$ cat src/rtl/alu_slice_serial_pkg.sv
// alu_pkg: shared definitions for the serial slice ALU.
//   - op code constants (OP_AND, OP_OR, OP_ADD, OP_SUB, OP_XOR)
//   - FSM state enum (IDLE, RUN, DONE)
//   - is_arith(): true for the ops that use and update the carry chain
package alu_pkg;

  localparam logic [2:0] OP_AND = 3'b000;
  localparam logic [2:0] OP_OR  = 3'b001;
  localparam logic [2:0] OP_ADD = 3'b010;
  localparam logic [2:0] OP_SUB = 3'b011;
  localparam logic [2:0] OP_XOR = 3'b100;

  typedef enum logic [1:0] {
    IDLE = 2'd0,
    RUN  = 2'd1,
    DONE = 2'd2
  } state_e;

  function automatic logic is_arith(input logic [2:0] op);
    return (op == OP_ADD) || (op == OP_SUB);
  endfunction

endpackage

$ cat src/rtl/alu_slice_serial_if.sv
// alu_slice_serial_if: request/result bundle of the serial slice ALU.
//   Request side : in_valid, in_ready, a, b, op, cin
//   Result side  : out_valid, out_ready, result, carry
//                  (+ zero, negative, overflow when ALU_FLAGS_EN is defined)
// Modports: master = operand source / result consumer, slave = the ALU.
//
// Handshake: a transfer happens on a rising clk edge where valid && ready are
// both high. The source holds its payload stable while valid is high and
// ready is low; the ALU holds result/carry/flags stable while out_valid is
// high and out_ready is low.
interface alu_slice_serial_if #(
  parameter int WIDTH = 16
);

  logic             in_valid;
  logic             in_ready;
  logic [WIDTH-1:0] a;
  logic [WIDTH-1:0] b;
  logic [2:0]       op;
  logic             cin;
  logic             out_valid;
  logic             out_ready;
  logic [WIDTH-1:0] result;
  logic             carry;
`ifdef ALU_FLAGS_EN
  logic             zero;
  logic             negative;
  logic             overflow;

  modport master (
    output in_valid, a, b, op, cin, out_ready,
    input  in_ready, out_valid, result, carry, zero, negative, overflow
  );

  modport slave (
    input  in_valid, a, b, op, cin, out_ready,
    output in_ready, out_valid, result, carry, zero, negative, overflow
  );
`else
  modport master (
    output in_valid, a, b, op, cin, out_ready,
    input  in_ready, out_valid, result, carry
  );

  modport slave (
    input  in_valid, a, b, op, cin, out_ready,
    output in_ready, out_valid, result, carry
  );
`endif

endinterface

$ cat src/rtl/alu_slice_serial_slice_n.sv
// alu_slice_n: combinational SLICE-bit logic/add-sub unit.
//   a_i, b_i  : operand chunks
//   op_i      : op code (alu_pkg constants)
//   cin_i     : carry into bit 0 of the chunk
//   y_o       : chunk result (0 for illegal op codes)
//   cout_o    : carry out of the chunk MSB
//   cmsb_o    : carry into the chunk MSB (used for signed overflow)
module alu_slice_n
  import alu_pkg::*;
#(
  parameter int SLICE = 4
) (
  input  logic [SLICE-1:0] a_i,
  input  logic [SLICE-1:0] b_i,
  input  logic [2:0]       op_i,
  input  logic             cin_i,
  output logic [SLICE-1:0] y_o,
  output logic             cout_o,
  output logic             cmsb_o
);

  logic [SLICE:0]   c;
  logic [SLICE-1:0] bx;
  logic [SLICE-1:0] sum;

  always_comb begin
    // ADD and SUB share one adder: op LSB inverts B; the +1 of SUB comes in
    // through the carry register, which is preset to 1 on a SUB accept.
    bx   = b_i ^ {SLICE{op_i[0]}};
    c    = '0;
    sum  = '0;
    c[0] = cin_i;
    for (int i = 0; i < SLICE; i++) begin
      sum[i]   = a_i[i] ^ bx[i] ^ c[i];
      c[i+1]   = (a_i[i] & bx[i]) | (a_i[i] & c[i]) | (bx[i] & c[i]);
    end

    y_o = '0;
    case (op_i)
      OP_AND:         y_o = a_i & b_i;
      OP_OR:          y_o = a_i | b_i;
      OP_XOR:         y_o = a_i ^ b_i;
      OP_ADD, OP_SUB: y_o = sum;
      default:        y_o = '0;
    endcase

    cout_o = c[SLICE];
    cmsb_o = c[SLICE-1];
  end

endmodule

$ cat src/rtl/alu_slice_serial.sv
// alu_slice_serial: multi-cycle ALU processing a WIDTH-bit operation SLICE
// bits per clock, LSB chunk first, with the carry held in a register.
//   clk, rst_n   : clock (rising edge), asynchronous active-low reset
//   bus (slave)  : in_valid/in_ready/a/b/op/cin request,
//                  out_valid/out_ready/result/carry response
//                  (+ zero/negative/overflow when ALU_FLAGS_EN is defined)
//   dbg_state_o  : current FSM state
// Optional feature macro: ALU_FLAGS_EN (registered status flags).
// Timing: out_valid rises NSLICE clocks after the accept edge; one op per
// NSLICE+2 clocks when the consumer is always ready.
module alu_slice_serial
  import alu_pkg::*;
#(
  parameter int WIDTH = 16,
  parameter int SLICE = 4
) (
  input  logic                clk,
  input  logic                rst_n,
  alu_slice_serial_if.slave   bus,
  output state_e              dbg_state_o
);

  localparam int NSLICE = WIDTH / SLICE;
  localparam int CW     = (NSLICE > 1) ? $clog2(NSLICE) : 1;

  generate
    if (SLICE < 1 || SLICE > WIDTH || (WIDTH % SLICE) != 0) begin : g_bad_cfg
      $error("alu_slice_serial: WIDTH must be a positive multiple of SLICE");
    end
  endgenerate

  state_e           state_q;
  logic             in_ready_q;
  logic             out_valid_q;
  logic [WIDTH-1:0] a_q;
  logic [WIDTH-1:0] b_q;
  logic [WIDTH-1:0] sh_q;
  logic [WIDTH-1:0] result_q;
  logic [2:0]       op_q;
  logic             c_q;
  logic             carry_q;
  logic [CW-1:0]    cnt_q;
`ifdef ALU_FLAGS_EN
  logic             zero_q;
  logic             negative_q;
  logic             overflow_q;
`endif

  logic [SLICE-1:0] s_y;
  logic             s_cout;
  logic             s_cmsb;
  logic [WIDTH-1:0] sh_d;
  logic             arith;

  alu_slice_n #(
    .SLICE (SLICE)
  ) u_slice (
    .a_i    (a_q[SLICE-1:0]),
    .b_i    (b_q[SLICE-1:0]),
    .op_i   (op_q),
    .cin_i  (c_q),
    .y_o    (s_y),
    .cout_o (s_cout),
    .cmsb_o (s_cmsb)
  );

  // Each chunk result enters at the top so that after NSLICE shifts the
  // first (LSB) chunk has reached bit 0.
  generate
    if (SLICE == WIDTH) begin : g_full
      assign sh_d = s_y;
    end else begin : g_part
      assign sh_d = {s_y, sh_q[WIDTH-1:SLICE]};
    end
  endgenerate

  assign arith = is_arith(op_q);

  always_ff @(posedge clk or negedge rst_n) begin
    if (!rst_n) begin
      state_q     <= IDLE;
      in_ready_q  <= 1'b1;
      out_valid_q <= 1'b0;
      a_q         <= '0;
      b_q         <= '0;
      sh_q        <= '0;
      result_q    <= '0;
      op_q        <= '0;
      c_q         <= 1'b0;
      carry_q     <= 1'b0;
      cnt_q       <= '0;
`ifdef ALU_FLAGS_EN
      zero_q      <= 1'b0;
      negative_q  <= 1'b0;
      overflow_q  <= 1'b0;
`endif
    end else begin
      case (state_q)
        IDLE: begin
          if (bus.in_valid && in_ready_q) begin
            a_q        <= bus.a;
            b_q        <= bus.b;
            op_q       <= bus.op;
            c_q        <= (bus.op == OP_ADD) ? bus.cin : (bus.op == OP_SUB);
            cnt_q      <= '0;
            in_ready_q <= 1'b0;
            state_q    <= RUN;
          end
        end

        RUN: begin
          sh_q  <= sh_d;
          a_q   <= a_q >> SLICE;
          b_q   <= b_q >> SLICE;
          cnt_q <= cnt_q + CW'(1);
          if (arith) begin
            c_q <= s_cout;
          end
          if (cnt_q == CW'(NSLICE - 1)) begin
            // Last chunk: publish result/carry/flags together with out_valid
            // so they stay untouched while the next op is in RUN.
            result_q    <= sh_d;
            carry_q     <= arith & s_cout;
`ifdef ALU_FLAGS_EN
            zero_q      <= (sh_d == '0);
            negative_q  <= sh_d[WIDTH-1];
            overflow_q  <= arith & (s_cout ^ s_cmsb);
`endif
            out_valid_q <= 1'b1;
            state_q     <= DONE;
          end
        end

        DONE: begin
          // Returning to IDLE first means no accept in the consume cycle.
          if (bus.out_ready) begin
            out_valid_q <= 1'b0;
            in_ready_q  <= 1'b1;
            state_q     <= IDLE;
          end
        end

        default: begin
          out_valid_q <= 1'b0;
          in_ready_q  <= 1'b1;
          state_q     <= IDLE;
        end
      endcase
    end
  end

  assign bus.in_ready  = in_ready_q;
  assign bus.out_valid = out_valid_q;
  assign bus.result    = result_q;
  assign bus.carry     = carry_q;
`ifdef ALU_FLAGS_EN
  assign bus.zero      = zero_q;
  assign bus.negative  = negative_q;
  assign bus.overflow  = overflow_q;
`endif
  assign dbg_state_o   = state_q;

endmodule

$ cat src/flat_wrapper.sv
// flat-port wrapper written by rule: the top's interface ports become plain ports
module alu_slice_serial_flat import alu_pkg::*;
#(
  parameter int WIDTH = 16,
  parameter int SLICE = 4
)
  (clk, rst_n, dbg_state_o, bus_in_valid, bus_a, bus_b, bus_op, bus_cin, bus_out_ready, bus_in_ready, bus_out_valid, bus_result, bus_carry);
  alu_slice_serial_if #(.WIDTH(WIDTH)) bus_i ();
  input  logic clk;
  input  logic rst_n;
  output state_e dbg_state_o;
  input wire logic [$bits(bus_i.in_valid)-1:0] bus_in_valid;
  input wire logic [$bits(bus_i.a)-1:0] bus_a;
  input wire logic [$bits(bus_i.b)-1:0] bus_b;
  input wire logic [$bits(bus_i.op)-1:0] bus_op;
  input wire logic [$bits(bus_i.cin)-1:0] bus_cin;
  input wire logic [$bits(bus_i.out_ready)-1:0] bus_out_ready;
  output wire logic [$bits(bus_i.in_ready)-1:0] bus_in_ready;
  output wire logic [$bits(bus_i.out_valid)-1:0] bus_out_valid;
  output wire logic [$bits(bus_i.result)-1:0] bus_result;
  output wire logic [$bits(bus_i.carry)-1:0] bus_carry;
  assign bus_i.in_valid = bus_in_valid;
  assign bus_i.a = bus_a;
  assign bus_i.b = bus_b;
  assign bus_i.op = bus_op;
  assign bus_i.cin = bus_cin;
  assign bus_i.out_ready = bus_out_ready;
  assign bus_in_ready = bus_i.in_ready;
  assign bus_out_valid = bus_i.out_valid;
  assign bus_result = bus_i.result;
  assign bus_carry = bus_i.carry;
  alu_slice_serial #(.WIDTH(WIDTH), .SLICE(SLICE)) u_core (.clk(clk), .rst_n(rst_n), .bus(bus_i), .dbg_state_o(dbg_state_o));
endmodule
$ cat config.mk
export PLATFORM = asap7
export DESIGN_NAME = alu_slice_serial_flat
export DESIGN_NICKNAME = d
export VERILOG_FILES = /design/src/rtl/alu_slice_serial_pkg.sv /design/src/rtl/alu_slice_serial_if.sv /design/src/rtl/alu_slice_serial_slice_n.sv /design/src/rtl/alu_slice_serial.sv /design/src/flat_wrapper.sv
export SDC_FILE = /design/constraint.sdc
export NUM_CORES = 1
export LEC_CHECK = 0
export ABC_AREA = 1
export BUFFER_PORTS_ARGS = -buffer_cell BUFx2_ASAP7_75t_R
export CORE_UTILIZATION = 40
export CORNER = BC
export DETAILED_ROUTE_END_ITERATION = 10
export MAX_ROUTING_LAYER = M5
export PLACE_DENSITY = 0.65
export SLEW_MARGIN = 20
export SYNTH_ARGS = -nofsm -noshare
export SYNTH_HDL_FRONTEND = slang
export SYNTH_HIERARCHICAL = 1
export SYNTH_MINIMUM_KEEP_SIZE = 0
export SYNTH_SLANG_ARGS = --single-unit
$ cat constraint.sdc
# times in ps, capacitances in fF
create_clock -name clk -period 330 [get_ports clk]
set_clock_uncertainty 15 [all_clocks]
set_input_delay 49.5 -clock clk [delete_from_list [all_inputs] [get_ports clk]]
set_output_delay 49.5 -clock clk [all_outputs]
set_load 1 [all_outputs]
* Word-level counts from Yosys, hierarchy flattened *
Index checks and enable logic that the tools add are counted.

operators by class
  $add $sub $neg = 1
  eq/ne operators = 13
  muxes and demuxes = 21
  bitwise logic cells = 35
  reduce and logical (&&, ||, !) cells = 13

operators with widths
  operator               count
  $pmux W16 S2           2
  $mux W16               2
  $pmux W4 S4            1
  $and A1 B1 Y1          13
  $eq A3 B2 Y1 const B   4
  $reduce_and A3 Y1      4
  $mux W2                4
  $or A1 B1 Y1           8
  $xor A1 B1 Y1          8
  $xor A4 B4 Y4          2
  $mux W1                7
  $ne A2 B1 Y1 const B   3
  $pmux W1 S3            2
  $pmux W2 S3            1
  $reduce_and A2 Y1      3
  $and A4 B4 Y4          1
  $eq A2 B2 Y1 const B   2
  $or A4 B4 Y4           1
  $pmux W2 S2            1
  $eq A3 B1 Y1 const B   1
  $eq A3 B3 Y1 const B   1
  $logic_not A3 Y1       1
  $add A2 B1 Y2 const B  1
  $eq A2 B1 Y1 const B   1
  other kinds (8)        9

word-level totals
  flip-flop bits (word level) = 75
  bits of input ports = 40
  output and inout port bits = 21

* Longest topological paths before layout *
Gate-level depths: netlist of the first run.

  depth after elaboration = 15
  mapped depth = 15
  gate-level depth less buffers = 14

* By module *
Netlist of the first run, hierarchy kept.

modules (own cells, without submodules)
  module            instances  cells each  area each (sq um)  sequential area each (sq um)
  alu_slice_serial  1          348         51.161             26.915
  alu_slice_n       1          48          6.065              0.000

* Least setup slack after synthesis of the first run *
No wires, ideal clock.

  kind = register -> register
  from = register u_core.op_q[0]
  to = register u_core.result_q[15], in the netlist u_core/bus.result[15]
  arrival time = 270.7 ps
  slack = 29.5 ps
  stages on the path, launching flop included = 16
  period minus slack after synthesis = 300.5 ps
  path through = DFFASRHQNx1 INVx1 BUFx12f XOR2x2 FAx1 INVx1 FAx1 INVx1 FAx1 INVx1 FAx1 NOR3x1 AOI21x1 OAI21x1 AND3x1 AO21x1

between the ends
  cells in the longest elaborated chain, start to end = 12

RTL lines
  what                        RTL line                        RTL
  start, declared             alu_slice_serial.sv:39          logic [2:0] op_q;
  start signal, assigned      alu_slice_serial.sv:103         op_q <= bus.op;
  $xor A4 B4 Y4 *             alu_slice_serial_slice_n.sv:29  bx = b_i ^ {SLICE{op_i[0]}};
  $and A1 B1 Y1               alu_slice_serial_slice_n.sv:35  c[i+1] = (a_i[i] & bx[i]) | (a_i[i] & c[i]) | (bx[i] & c[i]);
  $or A1 B1 Y1 (2 in series)  alu_slice_serial_slice_n.sv:35
  $and A1 B1 Y1               alu_slice_serial_slice_n.sv:35
  $or A1 B1 Y1 (2 in series)  alu_slice_serial_slice_n.sv:35
  $and A1 B1 Y1               alu_slice_serial_slice_n.sv:35
  $or A1 B1 Y1                alu_slice_serial_slice_n.sv:35
  $or A1 B1 Y1 *              alu_slice_serial_slice_n.sv:35
  via u_core.s_cmsb           alu_slice_serial.sv:51          logic s_cmsb;
  $xor A1 B1 Y1 *             alu_slice_serial_slice_n.sv:34  sum[i] = a_i[i] ^ bx[i] ^ c[i];
  $pmux W4 S4 *               alu_slice_serial_slice_n.sv:39  case (op_i)
  via u_core.s_y[3]           alu_slice_serial.sv:49          logic [SLICE-1:0] s_y;
  end signal, assigned        alu_slice_serial.sv:87          result_q <= '0;
  end signal, assigned        alu_slice_serial.sv:122         result_q <= sh_d;
  end, declared               alu_slice_serial.sv:38          logic [WIDTH-1:0] result_q;

Mark *: on every way through the listed nets, which the timed path passes. The rest lies on a longest branch.
A chain may end at the register's enable or synchronous reset.

* Worst setup path in the final report of the first run *
  from = register u_core.b_q[0]
  to = register u_core.result_q[15], in the netlist u_core/bus.result[15]

between the ends
  cells in the longest elaborated chain, start to end = 12

RTL lines
  what                    RTL line                        RTL
  start, declared         alu_slice_serial.sv:36          logic [WIDTH-1:0] b_q;
  start signal, assigned  alu_slice_serial.sv:102         b_q <= bus.b;
  start signal, assigned  alu_slice_serial.sv:114         b_q <= b_q >> SLICE;
  $xor A4 B4 Y4 *         alu_slice_serial_slice_n.sv:29
  $and A1 B1 Y1           alu_slice_serial_slice_n.sv:35
  $or A1 B1 Y1            alu_slice_serial_slice_n.sv:35
  $or A1 B1 Y1 *          alu_slice_serial_slice_n.sv:35
  $and A1 B1 Y1           alu_slice_serial_slice_n.sv:35
  $or A1 B1 Y1            alu_slice_serial_slice_n.sv:35
  $or A1 B1 Y1 *          alu_slice_serial_slice_n.sv:35
  $and A1 B1 Y1           alu_slice_serial_slice_n.sv:35
  $or A1 B1 Y1            alu_slice_serial_slice_n.sv:35
  $or A1 B1 Y1 *          alu_slice_serial_slice_n.sv:35
  via u_core.s_cmsb       alu_slice_serial.sv:51
  $xor A1 B1 Y1 *         alu_slice_serial_slice_n.sv:34
  $pmux W4 S4 *           alu_slice_serial_slice_n.sv:39
  via u_core.s_y[3]       alu_slice_serial.sv:49

Marks and branches as above.

==> results.env, run 1 <==
REGISTER_BIT_COUNT_REPORTED_BY_YOSYS=71
SYNTHESIS_WARNINGS=34
NUMBER_OF_GLOBAL_ROUTE_VIAS_BEFORE_REPAIR=3658
WORST-PATH-MAX-FANOUT=4
RUN_STATUS='finished clean'
FINAL.MIN_CLOCK_PERIOD_PS=308
TIMING.SLEW.HEADROOM_PCT=55.7
SETUP_VIOL=0
LAYOUT.CORE_UTILIZATION_PCT=49.2
FLOORPLAN.DIE_AREA_UM2=195
CTS_TREE='done'
POSTPLACECELLAREA_UM2=65.9
CRIT_PATH_END_KIND='register'
MAPPED_CELL_AREA_UM2=57.2
PLACE_HPWL_UM=687
FF2FF_SETUP_SLACK_PS=22
HOLDCRITPATHCLASS='primary input to register'
CTS.SINK_COUNT=71
SYNTH.DISTINCT_CELLS=27
TIMING.HOLD.WORST.START='bus_a[6]'
ROUTED_VIA_DENSITY=5.62
REGTOREGENDPOINT='u_core/bus.result[15]'
INITIAL_CORE_UTIL_PCT=40.4
CLOCKBUFFERDEPTH=2
FILLERINSTANCES=729
DETAILEDROUTE.FIRSTPASSITERATIONCOUNT=3
PORTBUFFERS=60
CLKTRANSATPATHREGS_PS=17
SYNTH_SEQ_AREA_SHARE_PCT=47.0
COREAREA_UM2=142
DIEWIDTH_UM=14.0
DRIVE_ABOVE_1_SHARE_PCT=23.9
CTSROOTBUFFERMASTER='BUFx4_ASAP7_75t_R'
ROUTE.DETAILED.DRC=0
PERIOD_SHARE_PCT=93.2
TOTAL_LEAKAGE_POWER_nW=30.0
NUMBER_OF_CORE_ROWS=44
POST_SYNTH_MAIN_AREA_CONTRIBUTORS='DFFASRHQNx1_ASAP7_75t_R, OAI21x1_ASAP7_75t_R, NOR2x1_ASAP7_75t_R, AOI21x1_ASAP7_75t_R, AO21x1_ASAP7_75t_R'
ANTENNA_CELLS=0
CTS-HTREE-LEVELS=3
WORST-R2R-CELL-COUNT=14
R2R-START='u_core/b_q[0]'
FINAL.SETUP.TNS_PS=0
TIMING.CRITICAL_PATH.FROM_TYPE='register'
DIEHEIGHT_UM=14.0
AREAGROWTHSYNTHTOFINISH_PCT=21.8
FINISH.NET_COUNT=596
NUMCTSBUFFERS=9
PWR_DENSITY_CELL_nW_PER_UM2=27900
INITIALDRTVIOLATIONCOUNT=50
WIRE_PER_INST_UM=1.51
WORSTSETUPSTARTPOINT='u_core/b_q[0]'
IR_DROP_uV=7900
WORST-ENDPOINT-ARRIVAL_PS=326
YOSYSTOPAREACELL='DFFASRHQNx1_ASAP7_75t_R'
LAYOUT.CELLS.MOST_COMMON_LIST='BUFx2_ASAP7_75t_R, DFFASRHQNx1_ASAP7_75t_R, TIEHIx1_ASAP7_75t_R'
MAXCLOCKFREQUENCY_MHz=3250
ROUTED_WIRELENGTH_UM=972
GROUTE.USAGE.OVERALL_PCT=8.66
ROUTABILITYCONGESTION=0.579
TIMING.HOLD.WORST_PATH_DEPTH=3
DETAILROUTE.VIA_COUNT=3617
DESIGN.PORTCOUNT=61
MIN_TO='u_core/a_q[6]'
WORST-ENDPOINT-REQUIRED_PS=349
TIMING_WORST_SETUP_PATH_TYPE='register to register'
RSZ_0062_RAISED_AFTER_GLOBAL_ROUTING='no'
GRT.OVERFLOW.TOTAL=0
SYN-MEAN-INSTANCE-AREA_UM2=0.145
HOLD_VIOLATIONS=0
CAP_VIOL_MAX_COUNT=0
TIMING.FINAL.MAX_SLEW_VIOLATIONS=0
FINAL_DESIGN_AREA_NO_FILL_UM2=69.7
WORST_PIN_SLEW_PS=142
GRT_FIRST_PASS_WIRELENGTH_UM=1680
SYNTH.TOP_CELL.AREA_SHARE_PCT=47.0
CLKLATENCYLATEPIN_PS=47
POSTCTSSETUPREPAIRBUFS=0
PIN_COUNT_OF_THE_BIGGEST_NET_ENTERING_GLOBAL_ROUTING=59
HOLD_WS_PS=2.04
ANT_NETS=0
SYNTHESIS.INSTANCES=396
LAYOUT_COMMONEST_CELL='BUFx2_ASAP7_75t_R'
[where the power goes]
part	internal [mW]	switching, mW
combinational	0.418	0.683
clock	0.106	0.121
sequential	0.521	0.0994
total	1.04	0.904
[timing repair]
item                                   CTS  global route
endpoints found under the hold margin   29             1
hold buffers                            29             1
gates resized for setup                  0             0
[how the worst max path moves through the flow]
stage / to / slack (ps) / cells past startpoint
final: u_core/bus.result[15] / 22 / 14
after global routing: u_core/bus.result[15] / 12 / 14
after CTS: u_core/bus.result[15] / 21 / 14
after detailed placement: u_core/bus.result[15] / 25 / 14
after global placement: u_core/bus.result[15] / 34 / 14
after floorplan: u_core/bus.result[15] / 30 / 15
[routing by layer]
metal  vias up  routed length, um  track usage [%]
M7           -                  0                -
M6           0                  0                -
M5           0                 30             2.43
M4          30                 68             2.61
M3         119                464             12.7
M2        1997                409             15.0
M1        1471                  -                -
[registers in the layout, indices dropped and copies added, names as in the netlist]
name	cells
u_core/op_q	3
u_core/c_q	1
u_core/bus.carry	1
u_core/cnt_q	2
u_core/bus.in_ready	1
u_core/bus.result	16
u_core/dbg_state_o	2
u_core/sh_q	12
u_core/b_q	16
u_core/a_q	16
u_core/bus.out_valid	1
[synthesized netlist by cell type]
master and instances:
NAND2x2_ASAP7_75t_R 2, BUFx3_ASAP7_75t_R 1, BUFx6f_ASAP7_75t_R 3, AND2x2_ASAP7_75t_R 7
AO21x1_ASAP7_75t_R 33, OAI21x1_ASAP7_75t_R 41, BUFx4f_ASAP7_75t_R 2, NAND2x1_ASAP7_75t_R 32
AND3x1_ASAP7_75t_R 7, TIEHIx1_ASAP7_75t_R 1, AOI21x1_ASAP7_75t_R 34, BUFx12f_ASAP7_75t_R 1
NAND3x1_ASAP7_75t_R 1, NOR3x2_ASAP7_75t_R 3, NOR3x1_ASAP7_75t_R 4, NOR2x1_ASAP7_75t_R 51
OAI22x1_ASAP7_75t_R 9, INVx4_ASAP7_75t_R 1, INVx1_ASAP7_75t_R 65, FAx1_ASAP7_75t_R 4
OA21x2_ASAP7_75t_R 1, XOR2x2_ASAP7_75t_R 4, NOR2x2_ASAP7_75t_R 1, INVx3_ASAP7_75t_R 2
DFFASRHQNx1_ASAP7_75t_R 71, INVx2_ASAP7_75t_R 2, BUFx2_ASAP7_75t_R 13
[through the flow]
step	cells	setup WS (ps)	power [mW]
global route	644	12.4	2.03
finish	644	22.4	1.95
detailed placement	599	25.3	1.72
global placement	599	33.6	1.71
floorplan	466	29.5	1.61
CTS	643	20.9	1.96
[layout make-up]
type | count | area, um^2 | share of cell area (%)
Timing Repair Buffer | 95 | 7.17 | 10.3
Clock inverter | 4 | 0.335 | 0.481
Tap cell | 88 | 2.57 | 3.68
Sequential cell | 71 | 26.9 | 38.6
Multi-Input combinational cell | 234 | 25.1 | 36.0
Tie cell | 71 | 3.11 | 4.45
Inverter | 70 | 3.19 | 4.58
Clock buffer | 11 | 1.33 | 1.90
[critical path, cell delays in order, from the launching register on]
cell and delay, ps:
DFFASRHQNx1_ASAP7_75t_R 40, INVx1_ASAP7_75t_R 18, XOR2x2_ASAP7_75t_R 31, FAx1_ASAP7_75t_R 13
INVx1_ASAP7_75t_R 13, FAx1_ASAP7_75t_R 14, INVx1_ASAP7_75t_R 13, FAx1_ASAP7_75t_R 14
INVx1_ASAP7_75t_R 15, FAx1_ASAP7_75t_R 41, NOR3x1_ASAP7_75t_R 15, AOI21x1_ASAP7_75t_R 11
OAI21x1_ASAP7_75t_R 9, AND3x1_ASAP7_75t_R 19, AO21x1_ASAP7_75t_R 12
[cells by family after synthesis]
kind of cell | Yosys count | synth area share [%]
fa+ha+maj | 4 | 1.43
xor+xnor | 4 | 1.12
simple gates | 108 | 18.5
compound gates | 118 | 22.8
buf+inv | 90 | 9.02
other cells | 1 | 0.0764
flops | 71 | 47.0
No activity file was read; power rests on OpenSTA's default activity.
==> inputs of run 2 (changes only) <==
SYNTH_HIERARCHICAL = not set   (was 1)
SYNTH_MINIMUM_KEEP_SIZE = not set   (was 0)
==> results.env, run 2 <==
RUN_STATUS='finished clean'
MAXCLOCKFREQUENCY_MHz=3380
DIEHEIGHT_UM=13.7
TIMING_WORST_SETUP_PATH_TYPE='register to register'
CLKLATENCYLATEPIN_PS=47
NUMCTSBUFFERS=9
PWR_DENSITY_CELL_nW_PER_UM2=29600
HOLD_VIOLATIONS=0
CTS.SINK_COUNT=71
INITIALDRTVIOLATIONCOUNT=31
ROUTE.DETAILED.DRC=0
DESIGN.PORTCOUNT=61
IR_DROP_uV=6480
DRIVE_ABOVE_1_SHARE_PCT=21.8
CLOCKBUFFERDEPTH=2
COREAREA_UM2=135
DOMINANTREGCELLSYNTH='DFFASRHQNx1_ASAP7_75t_R'
DETAILEDROUTE.FIRSTPASSITERATIONCOUNT=4
CLKTRANSATPATHREGS_PS=17
FLOORPLAN.DIE_AREA_UM2=188
WORSTSETUPSTARTPOINT='u_core.b_q[0]'
ROUTED_VIA_DENSITY=5.83
CRIT_PATH_END_KIND='register'
WORST-PATH-MAX-FANOUT=4
WORST_PIN_SLEW_PS=157
CTSROOTBUFFERMASTER='BUFx4_ASAP7_75t_R'
REGISTER_BIT_COUNT_REPORTED_BY_YOSYS=71
GRT_FIRST_PASS_WIRELENGTH_UM=1630
TOTAL_LEAKAGE_POWER_nW=28.8
TIMING.CRITICAL_PATH.FROM_TYPE='register'
WORST-ENDPOINT-REQUIRED_PS=347
WORST-ENDPOINT-ARRIVAL_PS=313
ANTENNA_CELLS=0
POSTCTSSETUPREPAIRBUFS=0
SETUP_VIOL=0
YOSYS-TOP-CELLS-COUNT='DFFASRHQNx1_ASAP7_75t_R, NOR2x1_ASAP7_75t_R, INVx1_ASAP7_75t_R'
NUMBER_OF_GLOBAL_ROUTE_VIAS_BEFORE_REPAIR=3416
CTS-HTREE-LEVELS=3
FINAL.SETUP.TNS_PS=0
SYNTHESIS.INSTANCES=381
SYNTH_SEQ_AREA_SHARE_PCT=48.9
SYNTH.TOP_CELL.AREA_SHARE_PCT=48.9
TIMING.FINAL.MAX_SLEW_VIOLATIONS=0
CAP_VIOL_MAX_COUNT=0
NUMBER_OF_CORE_ROWS=43
CRIT_CHAIN='XOR2x2, FAx1, INVx1, FAx1, INVx1, FAx1, INVx1, FAx1, INVx1, NAND3x1, OAI21x1, AOI21x1, AOI21x1'
FINISH.NET_COUNT=562
PERIOD_SHARE_PCT=89.8
R2R-START='u_core.b_q[0]'
CRITICAL_PATH_CELL_WITH_THE_HIGHEST_STAGE_DELAY='DFFASRHQNx1_ASAP7_75t_R'
GROUTE.USAGE.OVERALL_PCT=8.74
SYNTHESIS_WARNINGS=1
PORTBUFFERS=60
FINAL.MIN_CLOCK_PERIOD_PS=296
CTS_TREE='done'
TIMING.SLEW.HEADROOM_PCT=50.9
AREAGROWTHSYNTHTOFINISH_PCT=20.6
DETAILROUTE.VIA_COUNT=3547
POST_SYNTH_MAIN_AREA_CONTRIBUTORS='DFFASRHQNx1_ASAP7_75t_R, NOR2x1_ASAP7_75t_R, AOI21x1_ASAP7_75t_R, AO21x1_ASAP7_75t_R, INVx1_ASAP7_75t_R'
SYN-MEAN-INSTANCE-AREA_UM2=0.144
TIMING.CRITICAL_PATH.SLOWEST_CELL_DELAY_PS=55
ANT_NETS=0
WIRE_PER_INST_UM=1.59
GRT.OVERFLOW.TOTAL=0
HOLD_WS_PS=6.41
YOSYSTOPAREACELL='DFFASRHQNx1_ASAP7_75t_R'
PLACE_HPWL_UM=706
POSTSYNTH.ASYNCRESETSHARE_PCT=100
ROUTED_WIRELENGTH_UM=968
HOLDCRITPATHCLASS='primary input to async pin'
SYNTH.DISTINCT_CELLS=24
PIN_COUNT_OF_THE_BIGGEST_NET_ENTERING_GLOBAL_ROUTING=56
FINAL_CRITICAL_PATH_SETUP_SLACK_PS=33.8
DIEWIDTH_UM=13.7
INITIAL_CORE_UTIL_PCT=40.6
MAPPED_CELL_AREA_UM2=55.0
DETAILEDPLACE.WORSTSLACK_PS=36.3
ROUTABILITYCONGESTION=0.578
RSZ_0062_RAISED_AFTER_GLOBAL_ROUTING='no'
CTS-RESIZED-GATES=0
LAYOUT.CELLS.MOST_COMMON_LIST='BUFx2_ASAP7_75t_R, DFFASRHQNx1_ASAP7_75t_R, TIEHIx1_ASAP7_75t_R'
YOSYSMOSTFREQUENTCELL='DFFASRHQNx1_ASAP7_75t_R'
-- run 2: cell families (layout without fill, tap and decap cells) --
kind of cell             Yosys count  in the layout  synth area share (%)
buffers and inverters             79            150                  8.03
flip-flops                        71             71                  48.9
XOR/XNOR                           4              4                  1.17
other                              1             71                0.0795
AND/OR/NAND/NOR                  105            105                  17.7
adder cells (fa/ha/maj)            4              4                  1.48
AO/OA/AOI/OAI                    117            117                  22.6
-- run 2: per-stage QoR --
step / power, mW / utilization (%) / cells / cell area, um^2
5_1_grt: 2.05 / 49.0 / 608 / 66.4
3_5_place_dp: 1.75 / 47.3 / 584 / 64.0
4_1_cts: 1.98 / 49.0 / 608 / 66.4
6_report: 1.96 / 49.0 / 608 / 66.4
3_3_place_gp: 1.74 / 47.3 / 584 / 64.0
2_1_floorplan: 1.62 / - / 451 / 58.1
-- run 2: critical path, delay by kind of cell, from the launching register on --
kind                       cells  cell delay [ps]
and+or+nand+nor                1               10
buffers and inverters          4               55
AOI/OAI and AO/OA              3               31
DFF                            1               55
adders and majority gates      4               86
xor gates and xnor gates       1               29
-- run 2: path summary, 6_finish.rpt --
kind	to	slack, ps	cells after the start
max	u_core.sh_q[15]	34	13
min	u_core.bus.result[3]	6	2
min in group clk	u_core.dbg_state_o[1]	9	3
max reg2reg	u_core.sh_q[15]	34	13
max in group asynchronous	u_core.a_q[3]	229	3
min reg2reg	u_core.a_q[13]	22	1
-- run 2: final cells by class --
class                      count  area [um^2]
fill                         690         69.1
inverter                      56         2.49
clock buffer                  13         1.53
tap                           86         2.51
multi-input combinational    230         23.7
clock inverter                 2        0.160
sequential                    71         26.9
tie                           71         3.11
timing repair buffer          79         5.96
-- run 2: routing by layer --
metal  routed length, um  track usage [%]  share of wire, %  up-vias
M7                     0                -                 0        -
M6                     0                -                 0        0
M5                    32             2.52               3.3        0
M4                    60             2.23               6.2       37
M3                   467             12.9                48      159
M2                   407             15.3                42     1935
M1                     -                -                 -     1416
-- run 2: power by group --
part | leakage, nW | internal, mW | total (mW) | switching (mW)
Clock | 1.34 | 0.117 | 0.227 | 0.111
Sequential | 8.22 | 0.551 | 0.683 | 0.132
Combinational | 19.2 | 0.440 | 1.05 | 0.614
Total | 28.8 | 1.11 | 1.96 | 0.856
-- run 2: repair_timing --
item	in CTS	in global routing
hold buffers	9	0
endpoints found under the hold margin	25	0
endpoints found under the setup margin	0	0
